`config.mk`:
```
export PLATFORM = asap7
export DESIGN_NAME = cnt_sequencer_flat
export DESIGN_NICKNAME = d
export VERILOG_FILES = /design/src/rtl/cnt_sequencer_if.sv /design/src/rtl/cnt_sequencer.sv /design/src/flat_wrapper.sv
export SDC_FILE = /design/constraint.sdc
export NUM_CORES = 1
export LEC_CHECK = 0
export ABC_AREA = 0
export BUFFER_PORTS_ARGS = -buffer_cell BUFx2_ASAP7_75t_R
export CAP_MARGIN = 25
export CORE_MARGIN = 1
export CORE_UTILIZATION = 38
export CORNER = BC
export DETAILED_ROUTE_END_ITERATION = 10
export PLACE_DENSITY = 0.64
export SLEW_MARGIN = 10
export SYNTH_ARGS = -nofsm -noshare
export SYNTH_HDL_FRONTEND = slang
export SYNTH_SLANG_ARGS = --single-unit
```
`constraint.sdc`:
```
# times in ps, capacitances in fF
create_clock -name clk -period 310 [get_ports clk]
set_clock_uncertainty 10 [all_clocks]
set_input_delay 62 -clock clk [delete_from_list [all_inputs] [get_ports clk]]
set_output_delay 62 -clock clk [all_outputs]
set_load 10 [all_outputs]
```
`src/rtl/cnt_sequencer_if.sv`:
```
// cnt_sequencer_if: configuration handshake bundle for cnt_sequencer.
// Ports: cfg_valid/cfg_mode/cfg_limit/cfg_presc from master, cfg_ready from slave.
interface cnt_sequencer_if #(
  parameter int WIDTH   = 8,
  parameter int PRESC_W = 16
);
  logic               cfg_valid;
  logic               cfg_ready;
  logic [1:0]         cfg_mode;
  logic [WIDTH-1:0]   cfg_limit;
  logic [PRESC_W-1:0] cfg_presc;

  modport master (
    output cfg_valid,
    output cfg_mode,
    output cfg_limit,
    output cfg_presc,
    input  cfg_ready
  );

  modport slave (
    input  cfg_valid,
    input  cfg_mode,
    input  cfg_limit,
    input  cfg_presc,
    output cfg_ready
  );
endinterface

```
`src/rtl/cnt_sequencer.sv`:
```
// cnt_sequencer: prescaled 4-mode counter sequencer (FREE/ONESHOT/RELOAD/BOUNCE).
// Ports: clk, rst (async high), cfg (slave handshake), start/pause/stop in;
// count/dir/busy/done/tick out; CNT_SEQUENCER_IRQ_EN adds irq out, irq_clr in.
module cnt_sequencer #(
  parameter int WIDTH   = 8,
  parameter int PRESC_W = 16
) (
  input  logic             clk,
  input  logic             rst,
  cnt_sequencer_if.slave   cfg,
  input  logic             start,
  input  logic             pause,
  input  logic             stop,
  output logic [WIDTH-1:0] count,
  output logic             dir,
  output logic             busy,
  output logic             done,
  output logic             tick
`ifdef CNT_SEQUENCER_IRQ_EN
  ,
  output logic             irq,
  input  logic             irq_clr
`endif
);

  typedef enum logic [1:0] {
    S_IDLE,
    S_RUN,
    S_PAUSE,
    S_DONE
  } state_e;

  localparam logic [1:0] M_FREE    = 2'd0;
  localparam logic [1:0] M_ONESHOT = 2'd1;
  localparam logic [1:0] M_RELOAD  = 2'd2;
  localparam logic [1:0] M_BOUNCE  = 2'd3;

  localparam logic [WIDTH-1:0]   C_ONE = WIDTH'(1);
  localparam logic [WIDTH-1:0]   C_MAX = '1;
  localparam logic [PRESC_W-1:0] P_ONE = PRESC_W'(1);

  state_e             state_q, state_d;
  logic [WIDTH-1:0]   count_q, count_d;
  logic               dir_q, dir_d;
  logic               tick_q, tick_d;
  logic [PRESC_W-1:0] pcnt_q, pcnt_d;
  logic [1:0]         mode_q, mode_d;
  logic [WIDTH-1:0]   limit_q, limit_d;
  logic [PRESC_W-1:0] presc_q, presc_d;

  logic idle_or_done;
  logic xfer;

  assign idle_or_done = (state_q == S_IDLE) || (state_q == S_DONE);
  assign xfer         = cfg.cfg_valid && idle_or_done;

  assign cfg.cfg_ready = idle_or_done;
  assign count         = count_q;
  assign dir           = dir_q;
  assign tick          = tick_q;
  assign busy          = (state_q == S_RUN);
  assign done          = (state_q == S_DONE);

  always_ff @(posedge clk or posedge rst) begin
    if (rst) begin
      state_q <= S_IDLE;
      count_q <= '0;
      dir_q   <= 1'b0;
      tick_q  <= 1'b0;
      pcnt_q  <= '0;
      mode_q  <= M_FREE;
      limit_q <= '1;
      presc_q <= '0;
    end else begin
      state_q <= state_d;
      count_q <= count_d;
      dir_q   <= dir_d;
      tick_q  <= tick_d;
      pcnt_q  <= pcnt_d;
      mode_q  <= mode_d;
      limit_q <= limit_d;
      presc_q <= presc_d;
    end
  end

  always_comb begin
    state_d = state_q;
    count_d = count_q;
    dir_d   = dir_q;
    tick_d  = 1'b0;
    pcnt_d  = pcnt_q;
    mode_d  = mode_q;
    limit_d = limit_q;
    presc_d = presc_q;

    // Shadow load; a start on the same edge runs with the new values.
    if (xfer) begin
      mode_d  = cfg.cfg_mode;
      limit_d = cfg.cfg_limit;
      presc_d = cfg.cfg_presc;
    end

    if (stop) begin
      state_d = S_IDLE;
    end else if (start && idle_or_done) begin
      state_d = S_RUN;
      count_d = '0;
      pcnt_d  = '0;
      dir_d   = 1'b0;
    end else if (start && state_q == S_PAUSE) begin
      state_d = S_RUN;
    end else if (state_q == S_RUN && pause && !start) begin
      state_d = S_PAUSE;
    end else if (state_q == S_RUN) begin
      if (pcnt_q == presc_q) begin
        pcnt_d = '0;
        unique case (mode_q)
          M_FREE: begin
            count_d = count_q + C_ONE;
            tick_d  = (count_q == C_MAX);
          end
          M_ONESHOT: begin
            if (count_q == limit_q) begin
              state_d = S_DONE;
              tick_d  = 1'b1;
            end else begin
              count_d = count_q + C_ONE;
            end
          end
          M_RELOAD: begin
            if (count_q == limit_q) begin
              count_d = '0;
              tick_d  = 1'b1;
            end else begin
              count_d = count_q + C_ONE;
            end
          end
          M_BOUNCE: begin
            // Endpoint step only flips direction; count dwells one step.
            if (!dir_q) begin
              if (count_q == limit_q) begin
                dir_d  = 1'b1;
                tick_d = 1'b1;
              end else begin
                count_d = count_q + C_ONE;
              end
            end else begin
              if (count_q == '0) begin
                dir_d  = 1'b0;
                tick_d = 1'b1;
              end else begin
                count_d = count_q - C_ONE;
              end
            end
          end
          default: ;
        endcase
      end else begin
        pcnt_d = pcnt_q + P_ONE;
      end
    end
  end

`ifdef CNT_SEQUENCER_IRQ_EN
  logic irq_q;

  assign irq = irq_q;

  // Set wins over clear so a coincident event is never lost.
  always_ff @(posedge clk or posedge rst) begin
    if (rst) begin
      irq_q <= 1'b0;
    end else if (tick_q) begin
      irq_q <= 1'b1;
    end else if (irq_clr) begin
      irq_q <= 1'b0;
    end
  end
`endif

endmodule

```
`src/flat_wrapper.sv`:
```
// flat-port wrapper written by rule: the top's interface ports become plain ports
module cnt_sequencer_flat 
#(
  parameter int WIDTH   = 8,
  parameter int PRESC_W = 16
)
  (clk, rst, start, pause, stop, count, dir, busy, done, tick, cfg_cfg_valid, cfg_cfg_mode, cfg_cfg_limit, cfg_cfg_presc, cfg_cfg_ready);
  cnt_sequencer_if #(.WIDTH(WIDTH), .PRESC_W(PRESC_W)) cfg_i ();
  input  logic clk;
  input  logic rst;
  input  logic start;
  input  logic pause;
  input  logic stop;
  output logic [WIDTH-1:0] count;
  output logic dir;
  output logic busy;
  output logic done;
  output logic tick;
  input wire logic [$bits(cfg_i.cfg_valid)-1:0] cfg_cfg_valid;
  input wire logic [$bits(cfg_i.cfg_mode)-1:0] cfg_cfg_mode;
  input wire logic [$bits(cfg_i.cfg_limit)-1:0] cfg_cfg_limit;
  input wire logic [$bits(cfg_i.cfg_presc)-1:0] cfg_cfg_presc;
  output wire logic [$bits(cfg_i.cfg_ready)-1:0] cfg_cfg_ready;
  assign cfg_i.cfg_valid = cfg_cfg_valid;
  assign cfg_i.cfg_mode = cfg_cfg_mode;
  assign cfg_i.cfg_limit = cfg_cfg_limit;
  assign cfg_i.cfg_presc = cfg_cfg_presc;
  assign cfg_cfg_ready = cfg_i.cfg_ready;
  cnt_sequencer #(.WIDTH(WIDTH), .PRESC_W(PRESC_W)) u_core (.clk(clk), .rst(rst), .cfg(cfg_i), .start(start), .pause(pause), .stop(stop), .count(count), .dir(dir), .busy(busy), .done(done), .tick(tick));
endmodule
```
Word-level counts from Yosys, hierarchy flattened. Index checks and enable logic that the tools add are counted.

Register bits after elaboration: 54. Input port bits: 32. Output and inout bits: 13.

Add/sub/neg operators: 3. Eq/ne operators: 12. Muxes and demuxes: 41. Bitwise operators: 1. Reduce and logical (&&, ||, !) cells: 22.

Operator list (number): two-way mux 16 bit (5); two-way mux 8 bit (9); one-hot mux 8 bit (4 select lines) (1); nonzero test 5 bit (4); two-way mux 1 bit (17); adder 16 x 1 -> 16 bit (second input constant) (1); == test 16 bit (1); two-way mux 2 bit (8); AND reduction 6 bit (2); adder 8 x 1 -> 8 bit (second input constant) (1); == test 2 bit (second input constant) (4); == test 8 bit (1); == test 8 bit (second input constant) (1); zero test 8 bit (1); AND reduction 4 bit (2); subtractor 8 x 1 -> 8 bit (second input constant) (1); nonzero test 2 bit (3); logical AND 1 bit (5); == test 2 x 1 -> 1 bit (second input constant) (2); zero test 2 bit (2); != test 2 x 1 -> 1 bit (second input constant) (2); != test 4 bit (second input constant) (1); one-hot mux 1 bit (3 select lines) (1); OR reduction 2 bit (1); other kinds (3) (3).

Logic depth before layout (Yosys ltp). Gate-level depths: netlist (run 1).

Word-level depth: 10. Depth in mapped cells: 9.

Worst setup path after synthesis (run 1). No wires, ideal clock.

Path kind: register -> register. From: reg u_core.pcnt_q[2]. To: reg u_core.pcnt_q[15]. Library setup time: 14.6 ps. Data arrival time: 225.6 ps. Setup slack: 59.8 ps. Cell stages (with the launch flop): 7. Path buffers: 0. Clock period less this slack: 250.2 ps. Path through: DFFASRHQNx1 -> OR3x1 -> OR5x1 -> OR3x1 -> OR5x1 -> XOR2x2 -> AND2x2.

Word-level cells in the longest chain between the ends: 6. Elaborated cells between the ends (all ways): 7. Those cells by class: add/sub: 1; eq/ne: 1; mux: 5.

RTL lines: start, declared (RTL line cnt_sequencer.sv:46) `logic [PRESC_W-1:0] pcnt_q, pcnt_d;`; start signal, assigned (RTL line cnt_sequencer.sv:79) `pcnt_q <= pcnt_d;`; adder 16 x 1 -> 16 bit / == test 16 bit (equally long branches) (RTL line cnt_sequencer.sv:159, cnt_sequencer.sv:115); two-way mux 16 bit * (RTL line cnt_sequencer.sv:115) `if (pcnt_q == presc_q) begin`; two-way mux 16 bit * (RTL line cnt_sequencer.sv:114) `end else if (state_q == S_RUN) begin`; two-way mux 16 bit * (RTL line cnt_sequencer.sv:112) `end else if (state_q == S_RUN && pause && !start) begin`; two-way mux 16 bit * (RTL line cnt_sequencer.sv:110) `end else if (start && state_q == S_PAUSE) begin`; two-way mux 16 bit * (RTL line cnt_sequencer.sv:105) `end else if (start && idle_or_done) begin`.

Mark *: on every way between the ends. The rest lies on a longest branch, timed or not. The select of a mux whose other input is x is not followed. A chain may end at the register's enable or synchronous reset.

Worst setup path after layout (run 1).
From: reg u_core.pcnt_q[8]. To: reg u_core.count_q[2] (netlist: u_core.count[2]).

Word-level cells in the longest chain between the ends: 3.

RTL lines: == test 16 bit (RTL line cnt_sequencer.sv:115); nonzero test 2 bit (no line); AND reduction 6 bit (no line); end signal, assigned (RTL line cnt_sequencer.sv:76) `count_q <= count_d;`; end, declared (RTL line cnt_sequencer.sv:43) `logic [WIDTH-1:0] count_q, count_d;`.

No other way between the ends.

==> results of run 1 <==
cell usage in the layout (no fill, tap or decap), types with 2 or more instances in the layout:
cell / netlist / final
DFFASRHQNx1: 54 / 54
TIEHIx1: 1 / 54
BUFx2: 16 / 44
NAND2x1: 37 / 37
OA21x2: 37 / 37
XOR2x2: 27 / 27
INVx1: 21 / 21
AND3x1: 19 / 19
OR3x1: 18 / 18
AO21x1: 17 / 17
XNOR2x2: 16 / 16
BUFx3: 8 / 16
AND2x2: 15 / 15
OR4x1: 12 / 12
NOR2x1: 9 / 9
AND4x1: 9 / 9
OR5x1: 8 / 8
OA211x2: 8 / 8
OR2x2: 7 / 7
OAI21x1: 7 / 7
AOI21x1: 5 / 5
BUFx4: 0 / 5
OAI22x1: 4 / 4
AOI211x1: 4 / 4
AND5x1: 3 / 3
AO32x1: 3 / 3
AO221x1: 3 / 3
AOI22x1: 3 / 3
NAND2x2: 2 / 2
OR5x2: 2 / 2
NOR3x1: 2 / 2
where the power goes:
| part | switching [uW] | total, uW | internal (uW) |
|---|---|---|---|
| Clock | 95.0 | 142 | 47.1 |
| Combinational | 127 | 274 | 147 |
| Sequential | 39.2 | 266 | 227 |
cell type report:
type | count | area, um2
Clock buffer | 5 | 0.510
Clock inverter | 3 | 0.496
Fill cell | 717 | 79.6
Inverter | 21 | 0.919
Multi-Input combinational cell | 284 | 32.0
Sequential cell | 54 | 20.5
Tap cell | 88 | 2.57
Tie cell | 54 | 2.36
Timing Repair Buffer | 61 | 4.75
cell families after synthesis:
kind of cell,after synthesis,share of synthesized area [%]
AOI/OAI and AO/OA,96,19.9
xor gates and xnor gates,44,12.6
buffers and inverters,50,6.27
DFF,54,36.5
other,1,0.0780
and+or+nand+nor,144,24.6
worst max-delay path, delay by kind of cell (launching register included):
| family | cells | cell delay [ps] |
|---|---|---|
| XOR/XNOR | 1 | 25 |
| flip-flops | 1 | 59 |
| AND/OR/NAND/NOR | 4 | 154 |
| AO/OA/AOI/OAI | 1 | 22 |
registers in the layout, summed over array words and instances (netlist names):
| signal | cells |
|---|---|
| u_core.count | 8 |
| u_core.dir | 1 |
| u_core.limit_q | 8 |
| u_core.mode_q | 2 |
| u_core.pcnt_q | 16 |
| u_core.presc_q | 16 |
| u_core.state_q | 2 |
| u_core.tick | 1 |
worst max path at each step:
stage | start | to | slack (ps)
2_1_floorplan | u_core.pcnt_q[2] | u_core.pcnt_q[15] | 60
3_3_place_gp | u_core.pcnt_q[8] | u_core.count[2] | 34
3_5_place_dp | u_core.pcnt_q[8] | u_core.count[2] | 31
4_1_cts | u_core.pcnt_q[8] | u_core.count[2] | 28
5_1_grt | u_core.pcnt_q[8] | u_core.count[2] | 20
6_report | u_core.pcnt_q[8] | u_core.count[2] | 24
metrics by stage:
stage / worst slack (ps) / instances / hold WS [ps]
6_report: 24.0 / 570 / 14.4
4_1_cts: 27.6 / 570 / 14.4
3_3_place_gp: 33.8 / 562 / 40.3
3_5_place_dp: 31.4 / 562 / 39.8
5_1_grt: 19.8 / 570 / 13.8
2_1_floorplan: 59.8 / 442 / 38.3
metal layers:
| layer | track usage, % | share of wire, % | vias to the layer above |
|---|---|---|---|
| M1 | - | - | 1501 |
| M2 | 18.6 | 41 | 2234 |
| M3 | 12.8 | 45 | 255 |
| M4 | 1.77 | 11 | 31 |
| M5 | 2.02 | 3.0 | 0 |
| M6 | 0 | 0 | 0 |
| M7 | 0 | 0 | - |
==> metrics.md, run 1 <==
| Metric | Value |
|---|---|
| Status | complete, no violations |
| Cell mode on critical path | OR4x1 |
| Worst rel slew slack | 55.4% |
| TritonRoute pass-1 iters | 4 |
| Least-Margin Pin Slew | 143 ps |
| Die X | 14.1 um |
| Final wirelength | 1.14 mm |
| TNS Setup | 0 ps |
| Post-CTS Hold Fix Bufs | 0 |
| CTS buffer count | 5 |
| Worst-path clk slew | 24 ps |
| Number of placed I/O pins | 45 |
| Async SR Flop Fraction | 100% |
| Arrival @ worst endpoint | 310 ps |
| # clock sinks | 54 |
| Synth area leaders | DFFASRHQNx1 (37%), XOR2x2 (7.7%), OA21x2 (6.7%), NAND2x1 (5.8%), XNOR2x2 (4.6%) |
| Final period utilization | 92.2% |
| Post-CTS Resized | 0 |
| Final min period | 286 ps |
| Pwr dens | 10600 nW/um2 |
| Final net count | 513 |
| Routed WL per cell | 2.00 um |
| Crit end category | flip-flop |
| Path type of the worst setup path | reg -> reg |
| CP Cell Sequence | XOR2x2 > OR4x1 > OR5x2 > OR4x1 > NAND2x2 > AO31x2 |
| Initial Utilization | 39.0% |
| Synth area leader | DFFASRHQNx1 |
| Final Power | 682 uW |
| # diodes | 0 |
| Gr usage total | 7.15% |
| M3 WL | 514 um |
| Max incr delay on CP | 59 ps |
| Worst hold path startpoint | stop |
| H-tree depth | 2 |
| Worst r2r path cells | 6 |
| Final Hold Fails | 0 |
| First-pass GRT wire length | 1.83 mm |
| Final setup vio count | 0 |
| Syn. warnings | 1 |
| Initial DRC count | 91 |
| Number of global-route vias before repair | 3651 |
| Final ANT Viol Nets | 0 |
| GP Congestion | 0.572 |
| Sequential cell area fraction in the yosys report | 36.5% |
| R2R Path End | u_core.count[2] |
| Synth-to-layout area growth | 14.4% |
| CP startpoint kind | flip-flop |
| DIE HEIGHT | 14.1 um |
| Share of layout cells above drive strength 1 | 39.2% |
| TritonCTS clock tree | built |
| Count leader, synth | DFFASRHQNx1 |
| Peak Freq | 3500 MHz |
| Post-CTS Setup Inserts | 0 |
| # DRC | 0 |
| Max-Cap Viols | 0 |
| Slowest CP cell | DFFASRHQNx1 |
| Vias | 4021 |
| Peak VDD IR | 3.12 mV |
| Clock latency on the worst-skew pair | 47 ps |
| GRT overflow | 0 |
| Static leakage | 0.0349 uW |
| Share of the synthesized area in the top cell type | 36.5% |
| Placed Area | 63.1 um2 |
| Die ar. | 200 um2 |
| Post-Syn Area | 56.0 um2 |
| Largest net degree at the start of global routing | 51 |
| Hold EP | u_core.state_q[0] |
| Syn Inst Count | 389 |
| Reg2reg setup slack | 24 ps |
| Hold path cells | 2 |
| Site row count | 44 |
| Core Box Area | 144 um2 |
| Distinct cell type count after synthesis | 38 |
| Dominant synthesized flop cell | DFFASRHQNx1 |
| Syn avg cell area | 0.144 um2 |
| Number of synthesized register bits | 54 |
| Clk buf depth | 2 |
| Max-slew violations | 0 |
| Drt via density | 7.05 |
| R2R Path Start | u_core.pcnt_q[8] |
| Post-synth top cells | DFFASRHQNx1 (54), NAND2x1 (37), OA21x2 (37), XOR2x2 (27), INVx1 (21) |
| M4 wire length | 125 um |
| M2 Routed Length | 467 um |
| Final Util | 44.6% |
| Final HPWL DP | 868 um |
| I/O Buffers | 44 |
| Finished layout cell area | 64.1 um2 |
| RSZ-0062 raised after global routing | false |
| Hold Crit Class | in -> reg |
| Critical Path RT | 334 ps |
| Root buffer cell | BUFx4 |
| CP Max Fanout | 10 |
Power figures use the tool's default switching activity.
==> run 2, diff against run 1 <==
--- a/config.mk
+++ b/config.mk
@@ -6,13 +6,13 @@
 export NUM_CORES = 1
 export LEC_CHECK = 0
 export ABC_AREA = 0
-export BUFFER_PORTS_ARGS = -buffer_cell BUFx2_ASAP7_75t_R
 export CAP_MARGIN = 25
 export CORE_MARGIN = 1
 export CORE_UTILIZATION = 38
 export CORNER = BC
 export DETAILED_ROUTE_END_ITERATION = 10
-export PLACE_DENSITY = 0.64
+export DONT_BUFFER_PORTS = 1
+export PLACE_DENSITY_LB_ADDON = 0.12
 export SLEW_MARGIN = 10
 export SYNTH_ARGS = -nofsm -noshare
 export SYNTH_HDL_FRONTEND = slang
==> run 2 against run 1 <==
Combinational power down 2%. Sequential power down 2%. Flip-flop and latch count unchanged. Hold slack worse by 11 ps. Clock power up 6%. Utilization down 1.7 points. Die area unchanged. Cell area down 3.7%. Critical path type unchanged.
==> metrics.md, run 2 (synthesis gave the netlist of run 1 again) <==
| Metric | Value |
|---|---|
| Max-Cap Viols | 0 (unchanged) |
| Die X | 14.1 um (unchanged) |
| TritonCTS clock tree | built |
| Final Util | 42.9% (-1.7 points) |
| Final wirelength | 1.22 mm (+7.0%) |
| DIE HEIGHT | 14.1 um (unchanged) |
| # DRC | 0 (unchanged) |
| Number of placed I/O pins | 45 (unchanged) |
| NetSw | 266 uW (+1.7%) |
| GRT overflow | 0 (unchanged) |
| Pwr dens | 11000 nW/um2 (+3.4%) |
| Status | complete, no violations |
| H-tree depth | 2 (unchanged) |
| First-pass GRT wire length | 1.92 mm (+5.1%) |
| Final HPWL DP | 909 um (+4.8%) |
| Clock latency on the worst-skew pair | 48 ps (+2 ps) |
| Initial DRC count | 74 (-19%) |
| Site row count | 44 (unchanged) |
| I/O Buffers | 0 (-100%) |
| CTS buffer count | 5 (unchanged) |
| Setup WS post-layout | 25.2 ps (+1.13 ps) |
| Initial Utilization | 39.0% (unchanged) |
| Peak VDD IR | 3.10 mV (-0.91%) |
| Number of global-route vias before repair | 3521 (-3.6%) |
| DP Worst Slack | 32.4 ps (+0.927 ps) |
| Crit end category | flip-flop |
| M4 wire length | 130 um (+4.0%) |
| Clk buf depth | 2 (unchanged) |
| GP Congestion | 0.546 (-4.5%) |
| Path type of the worst setup path | reg -> reg |
| Share of layout cells above drive strength 1 | 34.0% (-5.2 points) |
| Max-slew violations | 0 (unchanged) |
| Commonest cells after routing, fill and taps aside | DFFASRHQNx1 (54), TIEHIx1 (54), NAND2x1 (37), OA21x2 (37), XOR2x2 (27) |
| Worst-path clk slew | 27 ps (+3 ps) |
| Sw frac | 39.2% (+0.84 points) |
| Seq pwr share | 38.3% (-0.7 points) |
| TNS Setup | 0 ps (unchanged) |
| Share of power burned in the clock network | 22.2% (+1.4 points) |
| M3 WL | 517 um (+0.58%) |
| # clock sinks | 54 (unchanged) |
| Internal power | 413 uW (-1.8%) |
| Static leakage | 0.0334 uW (-4.4%) |
| Root buffer cell | BUFx4 |
| Largest net degree at the start of global routing | 51 (unchanged) |
| Final period utilization | 91.9% (-0.37 points) |
| Routed WL per cell | 2.30 um (+15%) |
| Final min period | 285 ps (-1.13 ps) |
| Vias | 3867 (-3.8%) |
| Peak Freq | 3510 MHz (+0.40%) |
| Core Box Area | 144 um2 (unchanged) |
| Critical Path RT | 335 ps (about the same) |
| CP startpoint kind | flip-flop |
| Final net count | 475 (-7.4%) |
| M2 Routed Length | 541 um (+16%) |
| # diodes | 0 (unchanged) |
| Max incr delay on CP | 59 ps (about the same) |
| Comb pwr share | 39.5% (-0.7 points) |
| CP Max Fanout | 10 (unchanged) |
| Final Hold Slack | 3.55 ps (-10.8 ps) |
| Arrival @ worst endpoint | 310 ps (about the same) |
| Worst rel slew slack | 59.8% (+4.5 points) |
| DR top layer | M5 |
| Gr usage total | 7.76% (+0.61 points) |
| Hold Crit Class | in -> reg |
| Drt via density | 7.27 (+3.0%) |
| Cell mode on critical path | OR4x1 |
| Final ANT Viol Nets | 0 (unchanged) |
| TritonRoute pass-1 iters | 4 (unchanged) |
| Die ar. | 200 um2 (unchanged) |
| Slowest CP cell | DFFASRHQNx1 |
| Least-Margin Pin Slew | 129 ps (-14.3 ps) |
| Top Registers | u_core.pcnt_q x16, u_core.presc_q x16 |
| Synth-to-layout area growth | 10.1% |
| RSZ-0062 raised after global routing | false |
| CP Cell Sequence | XOR2x2 > OR4x1 > OR5x2 > OR4x1 > NAND2x2 > AO31x2 |
| Final Hold Fails | 0 (unchanged) |
| Final setup vio count | 0 (unchanged) |
-- run 2: cell types whose count changed in the layout (fill, tap and decap cells not counted) --
cell,delta
BUFx2,-43
BUFx3,+4
BUFx6f,+1
CKINVDCx5p33,+1
INVx3,-1
-- run 2: power groups by stage --
stage / combinational [uW] / clock, uW / sequential [uW]
2_1_floorplan: 256 / 0 / 256
3_3_place_gp: 267 / 0 / 267
3_5_place_dp: 266 / 0 / 267
4_1_cts: 268 / 155 / 261
5_1_grt: 278 / 161 / 263
6_report: 268 / 151 / 260
-- run 2: what timing repair did --
item,4_1_cts,5_1_grt
hold buffers,1,0
setup buffers,0,0
endpoints found under the hold margin,2,0
gates resized for setup,0,0
-- run 2: through the flow --
stage / power, uW / area, um2 / std cells
floorplan: 512 / 58.4 / 442
global placement: 533 / 60.4 / 523
detailed placement: 533 / 60.4 / 523
CTS: 683 / 61.7 / 532
global route: 702 / 61.7 / 532
finish: 679 / 61.7 / 532
-- run 2: layout make-up --
cell class	count	area, um2
inverter	21	0.919
multi-input combinational	284	32.0
fill	709	82.0
sequential	54	20.5
clock buffer	5	0.510
tap	88	2.57
tie	54	2.36
timing repair buffer	23	2.11
clock inverter	3	0.744
-- run 2: worst max-delay path, delay by kind of cell, from the launching register on --
family                    cells  cell delay, ps
AOI/OAI and AO/OA             1              22
xor gates and xnor gates      1              25
DFF                           1              59
and+or+nand+nor               4             152
-- run 2: final timing paths --
kind / endpoint / depth (start not counted) / slack (ps) / startpoint
setup / recovery: u_core.count[2] / 6 / 25 / u_core.pcnt_q[8]
hold / removal: u_core.presc_q[7] / 1 / 4 / cfg_cfg_presc[7]
setup reg to reg: u_core.count[2] / 6 / 25 / u_core.pcnt_q[8]
hold reg to reg: u_core.presc_q[8] / 2 / 41 / u_core.presc_q[8]
max in group asynchronous: u_core.presc_q[6] / 2 / 198 / rst
min in group asynchronous: u_core.count[5] / 1 / 21 / rst
-- run 2: metal layers --
metal	vias up	GRT usage, %
M7	-	0
M3	214	13.2
M2	2194	19.5
M1	1426	-
M4	33	3.38
M5	0	2.33
M6	0	0
==> run 3, diff against run 2 <==
--- a/config.mk
+++ b/config.mk
@@ -8,7 +8,7 @@
 export ABC_AREA = 0
 export CAP_MARGIN = 25
 export CORE_MARGIN = 1
-export CORE_UTILIZATION = 38
+export CORE_UTILIZATION = 45
 export CORNER = BC
 export DETAILED_ROUTE_END_ITERATION = 10
 export DONT_BUFFER_PORTS = 1
==> run 3 against run 2 <==
Count of clock-buffer cells in the layout did not move. Combinational power barely moved. Hold slack improved by 0.93 ps. Critical path depth is the same. Via count is 0.36% lower. Die area down 13%. Setup slack improved by 1.0 ps. Global-route usage up 0.42 points. Cell area shrank 0.54%. Sequential share of layout area rose by 0.18 points. Routed wire length decreased by 5.1%. Critical endpoint unchanged.
==> metrics.md, run 3 (synthesis gave the netlist of run 1 again) <==
| Metric | Value |
|---|---|
| Peak Freq | 3520 MHz (+0.36%) |
| Final Hold Fails | 0 (unchanged) |
| Site row count | 41 (-6.8%) |
| Gr usage total | 8.18% (+0.42 points) |
| Routed WL per cell | 2.20 um (-4.2%) |
| TritonCTS clock tree | built |
| CP Cell Sequence | XOR2x2 > OR4x1 > OR5x2 > OR4x1 > NAND2x2 > AO31x2 |
| Path type of the worst setup path | reg -> reg |
| Final Power | 677 uW (-0.32%) |
| TritonRoute pass-1 iters | 3 (-1) |
| Finished layout cell area | 61.4 um2 (-0.54%) |
| Final min period | 284 ps (-1.03 ps) |
| # DRC | 0 (unchanged) |
| RSZ-0062 raised after global routing | false |
| Post-CTS Setup Inserts | 0 (unchanged) |
| CTS buffer count | 5 (unchanged) |
| Placed Area | 60.2 um2 (-0.24%) |
| Die X | 13.2 um (-7.0%) |
| Worst rel slew slack | 56.0% (-3.9 points) |
| Post-CTS Resized | 0 (unchanged) |
| Final Util | 49.8% (+6.9 points) |
| Core Box Area | 123 um2 (-14%) |
| Worst Path Buf+Inv | 0 (unchanged) |
| Final net count | 476 (+0.21%) |
| Max-Cap Viols | 0 (unchanged) |
| Arrival @ worst endpoint | 308 ps (-2 ps) |
| CP delay by family, top | simple AND/OR/NAND/NOR gates |
| Hold Crit Class | in -> reg |
| Post-CTS Hold Fix Bufs | 1 (unchanged) |
| # clock sinks | 54 (unchanged) |
| Worst hold path startpoint | cfg_cfg_presc[1] |
| Busiest metal layer after global routing | M2 |
| Static leakage | 0.0335 uW (+0.46%) |
| Critical Path RT | 334 ps (about the same) |
| Root buffer cell | BUFx4 |
| I/O Buffers | 0 (unchanged) |
| Final wirelength | 1.16 mm (-5.1%) |
| Final ANT Viol Nets | 0 (unchanged) |
| Clk buf depth | 2 (unchanged) |
| Crit end category | flip-flop |
| Vias | 3853 (-0.36%) |
| Die ar. | 173 um2 (-13%) |
| CP Max Fanout | 10 (unchanged) |
| M4 GRT Util | 3.07% (-0.32 points) |
| Slowest CP cell | DFFASRHQNx1 |
| Peak VDD IR | 3.74 mV (+21%) |
| Multi-input logic area | 32.0 um2 (unchanged) |
| Max-slew violations | 0 (unchanged) |
| Number of global-route vias before repair | 3523 (+0.057%) |
| Top Registers | u_core.pcnt_q x16, u_core.presc_q x16 |
| Max incr delay on CP | 59 ps (about the same) |
| Cell mode on critical path | OR4x1 |
| Synth-to-layout area growth | 9.49% |
| Sequential Area | 20.5 um2 (unchanged) |
| M3 usage | 14.3% (+1.1 points) |
| Largest net degree at the start of global routing | 51 (unchanged) |
| # diodes | 0 (unchanged) |
| Pwr dens | 11000 nW/um2 (+0.22%) |
| Commonest cells after routing, fill and taps aside | DFFASRHQNx1 (54), TIEHIx1 (54), NAND2x1 (37), OA21x2 (37), XOR2x2 (27) |
| R2R Path Start | u_core.pcnt_q[8] |
| Final HPWL DP | 868 um (-4.5%) |
| Status | complete, no violations |
| H-tree depth | 2 (unchanged) |
| First-pass GRT wire length | 1.84 mm (-4.3%) |
| Initial DRC count | 68 (-8.1%) |
| Initial Utilization | 45.5% (+6.5 points) |
| Final setup vio count | 0 (unchanged) |
| Drt via density | 7.31 (+0.58%) |
| DIE HEIGHT | 13.2 um (-7.0%) |
| Least-Margin Pin Slew | 141 ps (+12.4 ps) |
| GRT overflow | 0 (unchanged) |
| Share of layout cells above drive strength 1 | 34.2% (+0.15 points) |
| Clock latency on the worst-skew pair | 47 ps (about the same) |
| Number of placed I/O pins | 45 (unchanged) |
| GR M2 Demand/Resource | 21.3% (+1.8 points) |
| TNS Setup | 0 ps (unchanged) |
| GP Congestion | 0.577 (+5.8%) |
| Fill count | 645 (-9.0%) |
| CP startpoint | u_core.pcnt_q[8] |
| Final period utilization | 91.5% (-0.33 points) |
| CP startpoint kind | flip-flop |
| Worst-path clk slew | 27 ps (about the same) |
run 3: cell types whose count changed in the layout (fill, tap and decap cells not counted), sizes merged:
cell | before | now
BUF | 28 | 29
INV | 22 | 23
CKINVDC | 2 | 1
run 3: power by group:
part           internal (uW)  switching, uW
sequential               227           33.6
clock                   49.1           99.6
combinational            138            131
run 3: path summary, 6_finish.rpt:
check | end | slack, ps | depth (start not counted)
max | u_core.count[2] | 26 | 6
min | u_core.presc_q[1] | 4 | 1
max reg2reg | u_core.count[2] | 26 | 6
min reg2reg | u_core.presc_q[6] | 41 | 2
max in group asynchronous | u_core.dir | 194 | 2
min in group asynchronous | u_core.limit_q[6] | 13 | 1
run 3: metal layers:
| metal | wire length (um) | part of all wire (%) | vias to the layer above |
|---|---|---|---|
| M1 | - | - | 1428 |
| M2 | 507 | 44 | 2126 |
| M3 | 500 | 43 | 267 |
| M4 | 122 | 11 | 32 |
| M5 | 29 | 2.5 | 0 |
| M6 | 0 | 0 | 0 |
| M7 | 0 | 0 | - |
run 3: area by class of cell:
cell class | count | share of cell area [%]
Multi-Input combinational cell | 284 | 52.2
Sequential cell | 54 | 33.4
Tap cell | 82 | 3.90
Tie cell | 54 | 3.85
Timing Repair Buffer | 24 | 3.49
Inverter | 21 | 1.50
Clock inverter | 3 | 0.903
Clock buffer | 5 | 0.832
run 3: per-stage QoR:
stage               instances  hold slack, ps  worst slack [ps]
detailed placement        518            39.1              31.8
finish                    527            4.48              26.2
floorplan                 442            38.3              59.8
CTS                       527            4.85              27.5
global route              527            2.50              19.0
global placement          518            38.9              34.4
run 3: worst reg2reg max path: stages, from the launching register on:
cell and delay (ps):
DFFASRHQNx1 59, XOR2x2 25, OR4x1 25, OR5x2 41, OR4x1 55, NAND2x2 35
AO31x2 23
